$ cat config.mk
export PLATFORM = ihp-sg13g2
export DESIGN_NAME = mmio_regdump_sequencer
export DESIGN_NICKNAME = d
export VERILOG_FILES = /design/src/rtl/milesan_mmio_pkg.sv /design/src/rtl/mmio_stream_fifo.sv /design/src/rtl/mmio_regdump_sequencer.sv
export SDC_FILE = /design/constraint.sdc
export NUM_CORES = 1
export LEC_CHECK = 0
export ABC_AREA = 0
export BUFFER_PORTS_ARGS = -buffer_cell sg13g2_buf_2
export CORE_UTILIZATION = 47
export DETAILED_ROUTE_END_ITERATION = 10
export PLACE_DENSITY_LB_ADDON = 0.05
export SETUP_SLACK_MARGIN = 0.3
export SYNTH_ARGS = -nofsm -noshare
export SYNTH_HDL_FRONTEND = slang
export SYNTH_SLANG_ARGS = --single-unit
$ cat constraint.sdc
create_clock -name clk_i -period 12.3 [get_ports clk_i]
set_input_delay 2.46 -clock clk_i [delete_from_list [all_inputs] [get_ports clk_i]]
set_output_delay 2.46 -clock clk_i [all_outputs]
set_load 0.005 [all_outputs]
$ cat src/rtl/milesan_mmio_pkg.sv
// Shared MMIO signalling constants, bus types and sequencer enums.
// Latency: n/a (declarations only).
// Backpressure: n/a (declarations only).
package milesan_mmio_pkg;

  typedef logic [31:0] addr_t;
  typedef logic [63:0] data_t;
  typedef logic [7:0]  strb_t;

  localparam addr_t ADDR_STOP_SIG   = 32'h6000_0000;
  localparam addr_t ADDR_TRAP_SIG   = 32'h6000_0008;
  localparam addr_t ADDR_REG_DUMP   = 32'h6000_0010;
  localparam addr_t ADDR_FREG_DUMP  = 32'h6000_0018;
  localparam addr_t ADDR_REG_STREAM = 32'h6000_0020;

  localparam strb_t STRB_ALL = 8'hFF;

  // Dump sequencer states.
  typedef enum logic [2:0] {
    ST_IDLE,
    ST_RD,
    ST_LAT,
    ST_WR,
    ST_STOP,
    ST_DONE
  } state_e;

  // Owner of the write currently held on the MMIO request channel.
  typedef enum logic [1:0] {
    SRC_TRAP,
    SRC_STREAM,
    SRC_FSM
  } src_e;

endpackage

$ cat src/rtl/mmio_stream_fifo.sv
// Synchronous FIFO of 64-bit value + 64-bit taint for the MMIO stream path.
// Latency: a pushed word is visible at head_*_o the cycle after the push.
// Backpressure: push while full is dropped (sticky overflow_o) unless a pop happens the same cycle.
// Ports: clk_i/rst_i; push_i, push_dat_i, push_t0_i; pop_i; head_* (oldest), next_* (second oldest);
//        count_o, full_o, empty_o, overflow_o.
module mmio_stream_fifo
  import milesan_mmio_pkg::*;
#(
  parameter int DEPTH = 4
) (
  input  logic                     clk_i,
  input  logic                     rst_i,
  input  logic                     push_i,
  input  logic [63:0]              push_dat_i,
  input  logic [63:0]              push_t0_i,
  input  logic                     pop_i,
  output logic [63:0]              head_dat_o,
  output logic [63:0]              head_t0_o,
  output logic [63:0]              next_dat_o,
  output logic [63:0]              next_t0_o,
  output logic [$clog2(DEPTH):0]   count_o,
  output logic                     full_o,
  output logic                     empty_o,
  output logic                     overflow_o
);

  localparam int          PW       = $clog2(DEPTH);
  localparam logic [PW:0] FULL_CNT = (PW+1)'(DEPTH);

  data_t         dat_mem_q [DEPTH];
  data_t         t0_mem_q  [DEPTH];
  logic [PW-1:0] wr_ptr_q, wr_ptr_d;
  logic [PW-1:0] rd_ptr_q, rd_ptr_d;
  logic [PW-1:0] rd_nxt;
  logic [PW:0]   cnt_q, cnt_d;
  logic          ovf_q, ovf_d;
  logic          push_ok, pop_ok;

  assign full_o     = (cnt_q == FULL_CNT);
  assign empty_o    = (cnt_q == '0);
  assign count_o    = cnt_q;
  assign overflow_o = ovf_q;
  // DEPTH is a power of two, so pointer arithmetic wraps naturally.
  assign rd_nxt     = rd_ptr_q + 1'b1;
  assign head_dat_o = dat_mem_q[rd_ptr_q];
  assign head_t0_o  = t0_mem_q[rd_ptr_q];
  assign next_dat_o = dat_mem_q[rd_nxt];
  assign next_t0_o  = t0_mem_q[rd_nxt];

  always_comb begin
    pop_ok   = pop_i && !empty_o;
    // A pop frees a slot this cycle, so a full FIFO still takes the push.
    push_ok  = push_i && (!full_o || pop_ok);
    ovf_d    = ovf_q | (push_i & ~push_ok);
    wr_ptr_d = push_ok ? wr_ptr_q + 1'b1 : wr_ptr_q;
    rd_ptr_d = pop_ok ? rd_nxt : rd_ptr_q;
    cnt_d    = cnt_q;
    if (push_ok && !pop_ok) begin
      cnt_d = cnt_q + 1'b1;
    end else if (pop_ok && !push_ok) begin
      cnt_d = cnt_q - 1'b1;
    end
  end

  always_ff @(posedge clk_i or posedge rst_i) begin
    if (rst_i) begin
      wr_ptr_q <= '0;
      rd_ptr_q <= '0;
      cnt_q    <= '0;
      ovf_q    <= 1'b0;
    end else begin
      wr_ptr_q <= wr_ptr_d;
      rd_ptr_q <= rd_ptr_d;
      cnt_q    <= cnt_d;
      ovf_q    <= ovf_d;
    end
  end

  // Storage needs no reset: empty/count gate every read.
  always_ff @(posedge clk_i) begin
    if (push_ok) begin
      dat_mem_q[wr_ptr_q] <= push_dat_i;
      t0_mem_q[wr_ptr_q]  <= push_t0_i;
    end
  end

endmodule

$ cat src/rtl/mmio_regdump_sequencer.sv
// MMIO initiator: dumps x1..x(NUM_XREGS-1) to the register-dump address, then writes the stop signal;
// also forwards trap pulses and buffered stream words. Latency: RD->LAT->WR, request registered.
// Backpressure: request/addr/data/taint held until mmio_gnt_i; traps, then stream, preempt the dump.
// Ports: clk_i/rst_i; start_i, trap_i; stream_valid_i/data/_t0, stream_full_o; rf_raddr_o, rf_rdata_i/_t0;
//        mmio_req/we/addr/strb/wdata (+ _t0 shadows), mmio_gnt_i; busy_o, done_o, overflow_o.
// Optional: MILESAN_REGDUMP_FREG_EN adds NUM_FREGS, frf_raddr_o, frf_rdata_i(_t0) and dumps f0..f(NUM_FREGS-1)
//           to the float-dump address after the integer registers.
module mmio_regdump_sequencer
  import milesan_mmio_pkg::*;
#(
  parameter int NUM_XREGS    = 32,
  parameter int STREAM_DEPTH = 4
`ifdef MILESAN_REGDUMP_FREG_EN
  ,
  parameter int NUM_FREGS    = 32
`endif
) (
  input  logic        clk_i,
  input  logic        rst_i,
  input  logic        start_i,
  input  logic        trap_i,
  input  logic        stream_valid_i,
  input  logic [63:0] stream_data_i,
  input  logic [63:0] stream_data_i_t0,
  output logic        stream_full_o,
  output logic [4:0]  rf_raddr_o,
  input  logic [63:0] rf_rdata_i,
  input  logic [63:0] rf_rdata_i_t0,
`ifdef MILESAN_REGDUMP_FREG_EN
  output logic [4:0]  frf_raddr_o,
  input  logic [63:0] frf_rdata_i,
  input  logic [63:0] frf_rdata_i_t0,
`endif
  output logic        mmio_req_o,
  input  logic        mmio_gnt_i,
  output logic        mmio_we_o,
  output logic [31:0] mmio_addr_o,
  output logic [7:0]  mmio_strb_o,
  output logic [63:0] mmio_wdata_o,
  output logic [63:0] mmio_wdata_o_t0,
  output logic        mmio_req_o_t0,
  output logic        mmio_we_o_t0,
  output logic [31:0] mmio_addr_o_t0,
  output logic [7:0]  mmio_strb_o_t0,
  output logic        busy_o,
  output logic        done_o,
  output logic        overflow_o
);

  localparam int         CW     = $clog2(STREAM_DEPTH) + 1;
  localparam logic [4:0] X_LAST = 5'(NUM_XREGS - 1);
`ifdef MILESAN_REGDUMP_FREG_EN
  localparam logic [4:0] F_LAST = 5'(NUM_FREGS - 1);
`endif

  state_e        state_q, state_d;
  logic [4:0]    idx_q, idx_d;
  data_t         cap_dat_q, cap_dat_d;
  data_t         cap_t0_q, cap_t0_d;
  logic          issued_q, issued_d;
  logic          trap_pend_q, trap_pend_d;
  logic          req_q, req_d;
  addr_t         addr_q, addr_d;
  data_t         wdata_q, wdata_d;
  data_t         wt0_q, wt0_d;
  src_e          src_q, src_d;
`ifdef MILESAN_REGDUMP_FREG_EN
  logic          freg_q, freg_d;
`endif

  logic          granted, boundary, trap_clr, fsm_gnt, fsm_offer, fsm_load;
  logic          fifo_pop, fifo_empty, stream_avail;
  logic [CW-1:0] fifo_cnt;
  data_t         head_dat, head_t0, next_dat, next_t0;
  addr_t         dump_addr;

  mmio_stream_fifo #(.DEPTH(STREAM_DEPTH)) u_fifo (
    .clk_i      (clk_i),
    .rst_i      (rst_i),
    .push_i     (stream_valid_i),
    .push_dat_i (stream_data_i),
    .push_t0_i  (stream_data_i_t0),
    .pop_i      (fifo_pop),
    .head_dat_o (head_dat),
    .head_t0_o  (head_t0),
    .next_dat_o (next_dat),
    .next_t0_o  (next_t0),
    .count_o    (fifo_cnt),
    .full_o     (stream_full_o),
    .empty_o    (fifo_empty),
    .overflow_o (overflow_o)
  );

  // Write-channel arbitration; a new write is chosen only when the channel is free or just granted.
  always_comb begin
    granted     = req_q & mmio_gnt_i;
    boundary    = ~req_q | mmio_gnt_i;
    trap_clr    = granted && (src_q == SRC_TRAP);
    fsm_gnt     = granted && (src_q == SRC_FSM);
    // Stream entries stay in the FIFO until granted, so the held write is the head entry.
    fifo_pop    = granted && (src_q == SRC_STREAM);
    trap_pend_d = trap_i | (trap_pend_q & ~trap_clr);
    // When the head leaves this cycle, the following entry may go straight out (back-to-back).
    stream_avail = fifo_pop ? (fifo_cnt > CW'(1)) : ~fifo_empty;
    fsm_offer   = ((state_q == ST_WR) || (state_q == ST_STOP)) && !issued_q;
    fsm_load    = 1'b0;
    req_d       = req_q;
    addr_d      = addr_q;
    wdata_d     = wdata_q;
    wt0_d       = wt0_q;
    src_d       = src_q;
    if (boundary) begin
      if (trap_pend_q && !trap_clr) begin
        req_d   = 1'b1;
        addr_d  = ADDR_TRAP_SIG;
        wdata_d = '0;
        wt0_d   = '0;
        src_d   = SRC_TRAP;
      end else if (stream_avail) begin
        req_d   = 1'b1;
        addr_d  = ADDR_REG_STREAM;
        wdata_d = fifo_pop ? next_dat : head_dat;
        wt0_d   = fifo_pop ? next_t0 : head_t0;
        src_d   = SRC_STREAM;
      end else if (fsm_offer) begin
        req_d    = 1'b1;
        fsm_load = 1'b1;
        src_d    = SRC_FSM;
        if (state_q == ST_STOP) begin
          addr_d  = ADDR_STOP_SIG;
          wdata_d = '0;
          wt0_d   = '0;
        end else begin
          addr_d  = dump_addr;
          wdata_d = cap_dat_q;
          wt0_d   = cap_t0_q;
        end
      end else begin
        req_d = 1'b0;
      end
    end
  end

  // Dump sequencer next-state logic. The captured value waits in WR while other writes preempt it.
  always_comb begin
    state_d    = state_q;
    idx_d      = idx_q;
    cap_dat_d  = cap_dat_q;
    cap_t0_d   = cap_t0_q;
    rf_raddr_o = '0;
    dump_addr  = ADDR_REG_DUMP;
    // issued_q marks that the pending FSM write already sits on the channel.
    issued_d   = fsm_gnt ? 1'b0 : (fsm_load ? 1'b1 : issued_q);
`ifdef MILESAN_REGDUMP_FREG_EN
    freg_d      = freg_q;
    frf_raddr_o = '0;
    if (freg_q) dump_addr = ADDR_FREG_DUMP;
`endif
    case (state_q)
      ST_IDLE: begin
        if (start_i) begin
          state_d = ST_RD;
          idx_d   = 5'd1;
`ifdef MILESAN_REGDUMP_FREG_EN
          freg_d  = 1'b0;
`endif
        end
      end
      ST_RD: begin
`ifdef MILESAN_REGDUMP_FREG_EN
        if (freg_q) frf_raddr_o = idx_q;
        else        rf_raddr_o  = idx_q;
`else
        rf_raddr_o = idx_q;
`endif
        state_d = ST_LAT;
      end
      ST_LAT: begin
`ifdef MILESAN_REGDUMP_FREG_EN
        cap_dat_d = freg_q ? frf_rdata_i : rf_rdata_i;
        cap_t0_d  = freg_q ? frf_rdata_i_t0 : rf_rdata_i_t0;
`else
        cap_dat_d = rf_rdata_i;
        cap_t0_d  = rf_rdata_i_t0;
`endif
        state_d = ST_WR;
      end
      ST_WR: begin
        if (fsm_gnt) begin
`ifdef MILESAN_REGDUMP_FREG_EN
          if (freg_q) begin
            if (idx_q == F_LAST) state_d = ST_STOP;
            else begin
              idx_d   = idx_q + 5'd1;
              state_d = ST_RD;
            end
          end else if (idx_q == X_LAST) begin
            freg_d  = 1'b1;
            idx_d   = 5'd0;
            state_d = ST_RD;
          end else begin
            idx_d   = idx_q + 5'd1;
            state_d = ST_RD;
          end
`else
          if (idx_q == X_LAST) begin
            state_d = ST_STOP;
          end else begin
            idx_d   = idx_q + 5'd1;
            state_d = ST_RD;
          end
`endif
        end
      end
      ST_STOP: begin
        if (fsm_gnt) state_d = ST_DONE;
      end
      ST_DONE: state_d = ST_DONE;
      default: state_d = ST_IDLE;
    endcase
  end

  always_ff @(posedge clk_i or posedge rst_i) begin
    if (rst_i) begin
      state_q     <= ST_IDLE;
      idx_q       <= '0;
      cap_dat_q   <= '0;
      cap_t0_q    <= '0;
      issued_q    <= 1'b0;
      trap_pend_q <= 1'b0;
      req_q       <= 1'b0;
      addr_q      <= '0;
      wdata_q     <= '0;
      wt0_q       <= '0;
      src_q       <= SRC_FSM;
`ifdef MILESAN_REGDUMP_FREG_EN
      freg_q      <= 1'b0;
`endif
    end else begin
      state_q     <= state_d;
      idx_q       <= idx_d;
      cap_dat_q   <= cap_dat_d;
      cap_t0_q    <= cap_t0_d;
      issued_q    <= issued_d;
      trap_pend_q <= trap_pend_d;
      req_q       <= req_d;
      addr_q      <= addr_d;
      wdata_q     <= wdata_d;
      wt0_q       <= wt0_d;
      src_q       <= src_d;
`ifdef MILESAN_REGDUMP_FREG_EN
      freg_q      <= freg_d;
`endif
    end
  end

  assign mmio_req_o      = req_q;
  assign mmio_we_o       = req_q;
  assign mmio_strb_o     = req_q ? STRB_ALL : '0;
  assign mmio_addr_o     = addr_q;
  assign mmio_wdata_o    = wdata_q;
  assign mmio_wdata_o_t0 = wt0_q;
  assign mmio_req_o_t0   = 1'b0;
  assign mmio_we_o_t0    = 1'b0;
  assign mmio_addr_o_t0  = '0;
  assign mmio_strb_o_t0  = '0;
  assign busy_o          = (state_q != ST_IDLE) && (state_q != ST_DONE);
  assign done_o          = (state_q == ST_DONE);

endmodule

==> out/qor.csv, run 1 <==
metric,value,unit
Worst Path Max Fanout,8,
Area Growth Syn to Fin,16.8,%
largest family of logic cells by synthesized area,multiplexers,
routability congestion estimate from global placement,0.534,
final wirelength,156,mm
Ports,483,
Syn Inst Count,2994,
# nets final,4415,
postcts setup bufs,0,
Clock transition at path regs,0.02,ns
RSZ-0062 raised after global routing,false,
Hold Slack,0.283,ns
HPWL after detailed placement,122,mm
GRT Metal4 Usage,0.000518,
vias in the first global route,29290,
period utilization,0.371,
Max-slew headroom,0.762,
final setup violation count,0,
Post-synth top flop,dfrbpq_1,
clk sink count,792,
setup TNS,0,ns
DRT antenna net count,0,
Clock Skews,0.0136,ns
overall power,12.0,mW
CP startpoint kind,input pin,
Worst VDD drop,1.99,mV
cell chain of the critical path,buf_2 > nand4_1 > buf_1 > buf_1 > a21oi_2 > and2_1 > buf_1 > buf_1 > buf_1 > buf_1 > mux2_1,
Max Freq,219,MHz
measured slew at the worst slew-check pin,0.597,ns
Avg Inst Size Synth,24.5,um2
buffers added on ports,413,
H-Tree Depth,4,
P_leak,4970,nW
worst stage delay on the critical path,0.31,ns
first-pass GRT wire length,230,mm
CP Data Arrival Time,4.80,ns
post-synthesis compound-gate area fraction,0.0623,
Most Frequent Cell on Critical Path,buf_1,
PwrDens,140,mW/mm2
clock latency on the worst-skew pair,0.36,ns
Synth top cells by count,"792 x dfrbpq_1, 653 x mux2_1, 250 x nand3_1",
Starting Density,0.473,
wire length per cell,37.5,um
Worst Slack Setup Final,7.74,ns
routed via count,26748,
post-synthesis simple-gate area fraction,0.0578,
"count leader, synth",dfrbpq_1,
max-fanout violation count,1,
mux share of post-synthesis cell area,0.289,
Critical Path Slowest Stage Cell,buf_1,
final worst path period need,4.56,ns
failing checks,fanout limit,
largest net degree at the start of global routing,17,
vias per cell,6.42,
fraction of layout cells with a size suffix above 1,0.151,
hold path cells,2,
Site Rows,104,
post-synthesis cell area,0.0735,mm2
Hold/Removal Path Class,flop to flop,
hold_buf cts,0,
Die Span X,430,um
clk root buf,buf_16,
Synth area leader,dfrbpq_1,
"Distinct cells, synth",37,
die height,430,um
crit path capture type,flop,
ant diodes,0,
# resized after CTS,0,
Placed Cells,4035,
Die Area,0.185,mm2
antenna violations before repair,0,
fin. max-slew vios,0,
total CTS buffers,116,
Synth warnings,1,
"Most Used Layer, Global Route",Metal2,
dpl ws,7.34,ns
XOR/XNOR share of the synthesized area,0.000988,
status,finished with violations,
Iter 0 DRT Violations,1271,
max cap viols,0,
DR DRC count,0,
CTS tree,done,
Max Root-Sink Buffers,3,
Layout Cells excl Fill,4164,
all-layer global routing usage,0.106,
ranking of synthesized cells by area,"dfrbpq_1 53%, mux2_1 16%, mux4_1 13%",
worst r2r path cells,10,
number of synthesized register bits,792,
grt ovf,0,
grt Metal3 use,0.179,
kind of critical path,input pin to flop,
Fin. Hold Viols,0,
data required time of the worst path,12.54,ns
Metal2 GRT Util,0.251,
core area,0.155,mm2
sequential share of the synthesized area,0.528,
drt first pass iters,4,
share of Yosys cell area claimed by the top area cell type,0.528,
tap cells,0,
==> layer usage <==
metal,vias to the layer above,wire length [um]
Metal3,248,72900
Metal2,12699,81600
Metal1,13796,-
Metal5,-,12
Metal4,5,1480
==> path summary, 6_finish.rpt <==
path	slack, ns	endpoint	start
setup / recovery	7.74	u_fifo.t0_mem_q[1][23]$_DFFE_PP_	mmio_gnt_i
hold / removal	0.28	mmio_wdata_o[21]$_DFFE_PP0P_	mmio_wdata_o[21]$_DFFE_PP0P_
setup reg to reg	9.42	mmio_wdata_o[52]$_DFFE_PP0P_	u_fifo.rd_ptr_q[1]$_DFFE_PP0P_
hold reg to reg	0.28	mmio_wdata_o[21]$_DFFE_PP0P_	mmio_wdata_o[21]$_DFFE_PP0P_
max in group asynchronous	7.81	mmio_wdata_o_t0[32]$_DFFE_PP0P_	rst_i
min in group asynchronous	2.45	mmio_wdata_o[2]$_DFFE_PP0P_	rst_i
==> stage by stage <==
stage,instance area (um2),util
2_1_floorplan,77700,-
3_3_place_gp,80000,0.515
3_5_place_dp,80000,0.515
4_1_cts,85800,0.553
5_1_grt,85800,0.553
6_report,85800,0.553
==> where the power goes <==
group	total (mW)	internal (mW)	switching [mW]
combinational	3.84	2.21	1.63
clock	2.31	1.52	0.788
sequential	5.88	5.27	0.613
==> registers in the layout, indices dropped and copies added (netlist names) <==
name	count
issued_q	1
mmio_wdata_o	64
u_fifo.overflow_o	1
idx_q	5
u_fifo.dat_mem_q	256
mmio_req_o	1
u_fifo.wr_ptr_q	2
mmio_wdata_o_t0	64
cap_dat_q	64
u_fifo.count_o	3
src_q	2
cap_t0_q	64
mmio_addr_o	3
trap_pend_q	1
u_fifo.t0_mem_q	256
state_q	3
u_fifo.rd_ptr_q	2
==> cell usage in the layout (no fill, tap or decap), drive strengths merged, types with 69 or more instances in the layout <==
| master | Yosys | routed |
|---|---|---|
| a22oi | 130 | 130 |
| dfrbpq | 792 | 792 |
| a21oi | 254 | 254 |
| buf | 371 | 962 |
| tielo | 1 | 69 |
| mux4 | 246 | 246 |
| nand2 | 134 | 134 |
| nand3 | 250 | 250 |
| mux2 | 653 | 653 |
| tiehi | 1 | 512 |
==> critical path, delay by kind of cell <==
| kind | cells | cell delay [ns] |
|---|---|---|
| buffers and inverters | 7 | 1.59 |
| and+or+nand+nor | 2 | 0.40 |
| AOI/OAI and AO/OA | 1 | 0.11 |
| muxes | 1 | 0.22 |
==> cell families (layout without fill, tap and decap cells) <==
logic type | Yosys count | in the layout
muxes | 899 | 899
DFF | 792 | 792
and+or+nand+nor | 493 | 493
AOI/OAI and AO/OA | 421 | 421
buffers and inverters | 382 | 973
xor gates and xnor gates | 5 | 5
other | 2 | 581
==> layout make-up <==
cell class,instances,area (um2)
clock buffers,129,5850
fillers,7912,69500
multi-input cells,1818,30100
inverters,11,59.9
flip-flops and latches,792,38800
tie cells,581,4220
repair buffers,833,6790
No activity file was read; power rests on OpenSTA's default activity.
==> run 2, diff against run 1 <==
Clock period 12.3 ns to 4.2 ns, I/O delays scaled along.
==> run 2 against run 1 <==
Net effect:
- the flow still finishes with violations (fanout limit)
- critical path depth is 2 lower
- clock skew is 0.0035 ns lower
- core utilization up 0.20 points
- critical path type unchanged
- critical endpoint is now mmio_wdata_o[9]$_DFFE_PP0P_
- largest cell class unchanged
==> out/qor.csv, run 2 (synthesis gave the netlist of run 1 again) <==
metric,value,unit
status,finished with violations,
failing checks,fanout limit,
number of buffers and inverters on the critical path,4,
data required time of the worst path,4.42,ns
HPWL after detailed placement,123,mm
Most Frequent Cell on Critical Path,buf_1,
tap cells,0,
Ports,483,
Critical R2R Capture,mmio_wdata_o[55]$_DFFE_PP0P_,
core area,0.155,mm2
# fillers,7904,
routability congestion estimate from global placement,0.534,
fin util,0.555,
vias per cell,6.42,
Sw Pwr,8.91,mW
most frequent cells in the layout,"792 x dfrbpq_1, 653 x mux2_1, 512 x tiehi, 434 x buf_2, 424 x buf_1",
Starting Density,0.473,
cell chain of the critical path,buf_2 > nand4_1 > buf_1 > a21o_1 > nor3_2 > buf_1 > buf_1 > a22oi_1 > a21oi_1,
Area Growth Syn to Fin,17.3,%
Hold/Removal Path Class,flop to flop,
DR DRC count,0,
wl on Metal2,81.8,mm
critical path's top delay family,buffers and inverters,
Metal3 Wirelength,73.9,mm
hold path cells,2,
final wirelength,157,mm
fraction of layout cells with a size suffix above 1,0.157,
internal power,26.4,mW
measured slew at the worst slew-check pin,0.686,ns
Metal4 Routed Length,1.61,mm
# nets final,4446,
Site Rows,104,
dpl ws,1.22,ns
max cap viols,0,
RSZ-0062 raised after global routing,false,
Iter 0 DRT Violations,1298,
ant diodes,0,
placed cell area,0.0803,mm2
Comb power frac,0.320,
worst r2r path cells,9,
Clock transition at path regs,0.02,ns
Max Freq,391,MHz
Hold EP,mmio_wdata_o_t0[4]$_DFFE_PP0P_,
# resized after CTS,0,
hold_sp,mmio_wdata_o_t0[4]$_DFFE_PP0P_,
drt first pass iters,4,
buffers added on ports,413,
all-layer global routing usage,0.107,
die height,430,um
Fin. Hold Viols,0,
"Design Area, Final",0.0862,mm2
sequential share of power,0.488,
setup TNS,0,ns
final setup violation count,0,
CP startpoint kind,input pin,
wire length per cell,37.5,um
final worst path period need,2.56,ns
grt ovf,0,
Worst Path Max Fanout,8,
total CTS buffers,116,
CTS tree,done,
clock latency on the worst-skew pair,0.36,ns
Max-slew headroom,0.727,
Worst Slack Setup Final,1.64,ns
H-Tree Depth,4,
largest net degree at the start of global routing,17,
antenna violations before repair,2,
worst stage delay on the critical path,0.43,ns
sw frac,0.252,
period utilization,0.609,
hold_buf cts,0,
kind of critical path,input pin to flop,
Critical Path Slowest Stage Cell,nand4_1,
clk root buf,buf_16,
P_leak,4950,nW
Multi-input gate area,0.0301,mm2
top flop regs,"u_fifo.dat_mem_q (256), u_fifo.t0_mem_q (256)",
Clock Skews,0.0102,ns
postcts setup bufs,0,
PwrDens,410,mW/mm2
first-pass GRT wire length,231,mm
Die Span X,430,um
reg2reg setup slack,1.87,ns
FF/Latch Area,0.0388,mm2
max-fanout violation count,1,
Max Root-Sink Buffers,3,
DRT antenna net count,0,
routed via count,26934,
vias in the first global route,29364,
clk sink count,792,
Die Area,0.185,mm2
worst flop-to-flop path startpoint,u_fifo.rd_ptr_q[1]$_DFFE_PP0P_,
"commonest non-fill, non-tap cell in the layout",dfrbpq_1,
clock network fraction of total power,0.191,
CP Data Arrival Time,2.78,ns
fin. max-slew vios,0,
Worst VDD drop,9.33,mV
crit path capture type,flop,
==> run 2: cell types whose count changed in the layout (fill, tap and decap cells not counted), sizes merged <==
cell / previous run / this run
buf: 962 / 993
==> run 2: power groups by stage <==
| stage | clock [mW] | sequential [mW] | combinational (mW) |
|---|---|---|---|
| after global routing | 7.08 | 17.6 | 12.3 |
| after CTS | 6.81 | 17.2 | 11.4 |
| after floorplan | 0 | 16.6 | 9.14 |
| after global placement | 0 | 17.2 | 11.2 |
| final | 6.75 | 17.2 | 11.3 |
| after detailed placement | 0 | 17.3 | 11.3 |
==> run 2: how the worst max path moves through the flow <==
stage / from / endpoint / slack, ns / cells after the start
final: mmio_gnt_i / mmio_wdata_o[9]$_DFFE_PP0P_ / 1.64 / 9
after CTS: mmio_gnt_i / mmio_wdata_o[13]$_DFFE_PP0P_ / 1.65 / 9
after global placement: mmio_gnt_i / mmio_wdata_o[12]$_DFFE_PP0P_ / 1.28 / 9
after floorplan: rst_i / cap_dat_q[0]$_DFFE_PP0P_ / 0.76 / 1
after global routing: mmio_gnt_i / mmio_wdata_o[11]$_DFFE_PP0P_ / 1.48 / 9
after detailed placement: mmio_gnt_i / mmio_wdata_o[12]$_DFFE_PP0P_ / 1.22 / 9
==> run 2: worst register-to-register path, delay by kind of cell, from the launching register on <==
family | cells | stage delay [ns]
buf+inv | 4 | 1.28
flops | 1 | 0.31
mux | 1 | 0.31
compound gates | 2 | 0.19
simple gates | 2 | 0.12
==> run 2: per-layer routing <==
layer	vias up	track usage	share of wire
Metal3	279	0.182	0.47
Metal1	13850	-	-
Metal2	12799	0.251	0.52
Metal5	-	0	0.00019
Metal4	6	0.000945	0.010
==> run 2: cell type report <==
| class | count | area share |
|---|---|---|
| tie | 581 | 0.0489 |
| clock buffer | 129 | 0.0679 |
| sequential | 792 | 0.450 |
| inverter | 11 | 0.000716 |
| multi-input combinational | 1818 | 0.350 |
| timing repair buffer | 864 | 0.0825 |
==> run 2: stage by stage <==
| stage | hold slack [ns] | std cells | power (mW) |
|---|---|---|---|
| detailed placement | 0.273 | 4066 | 28.6 |
| global placement | 0.275 | 4066 | 28.4 |
| finish | 0.281 | 4195 | 35.3 |
| global route | 0.290 | 4195 | 36.9 |
| floorplan | 0.269 | 3573 | 25.7 |
| CTS | 0.281 | 4195 | 35.5 |
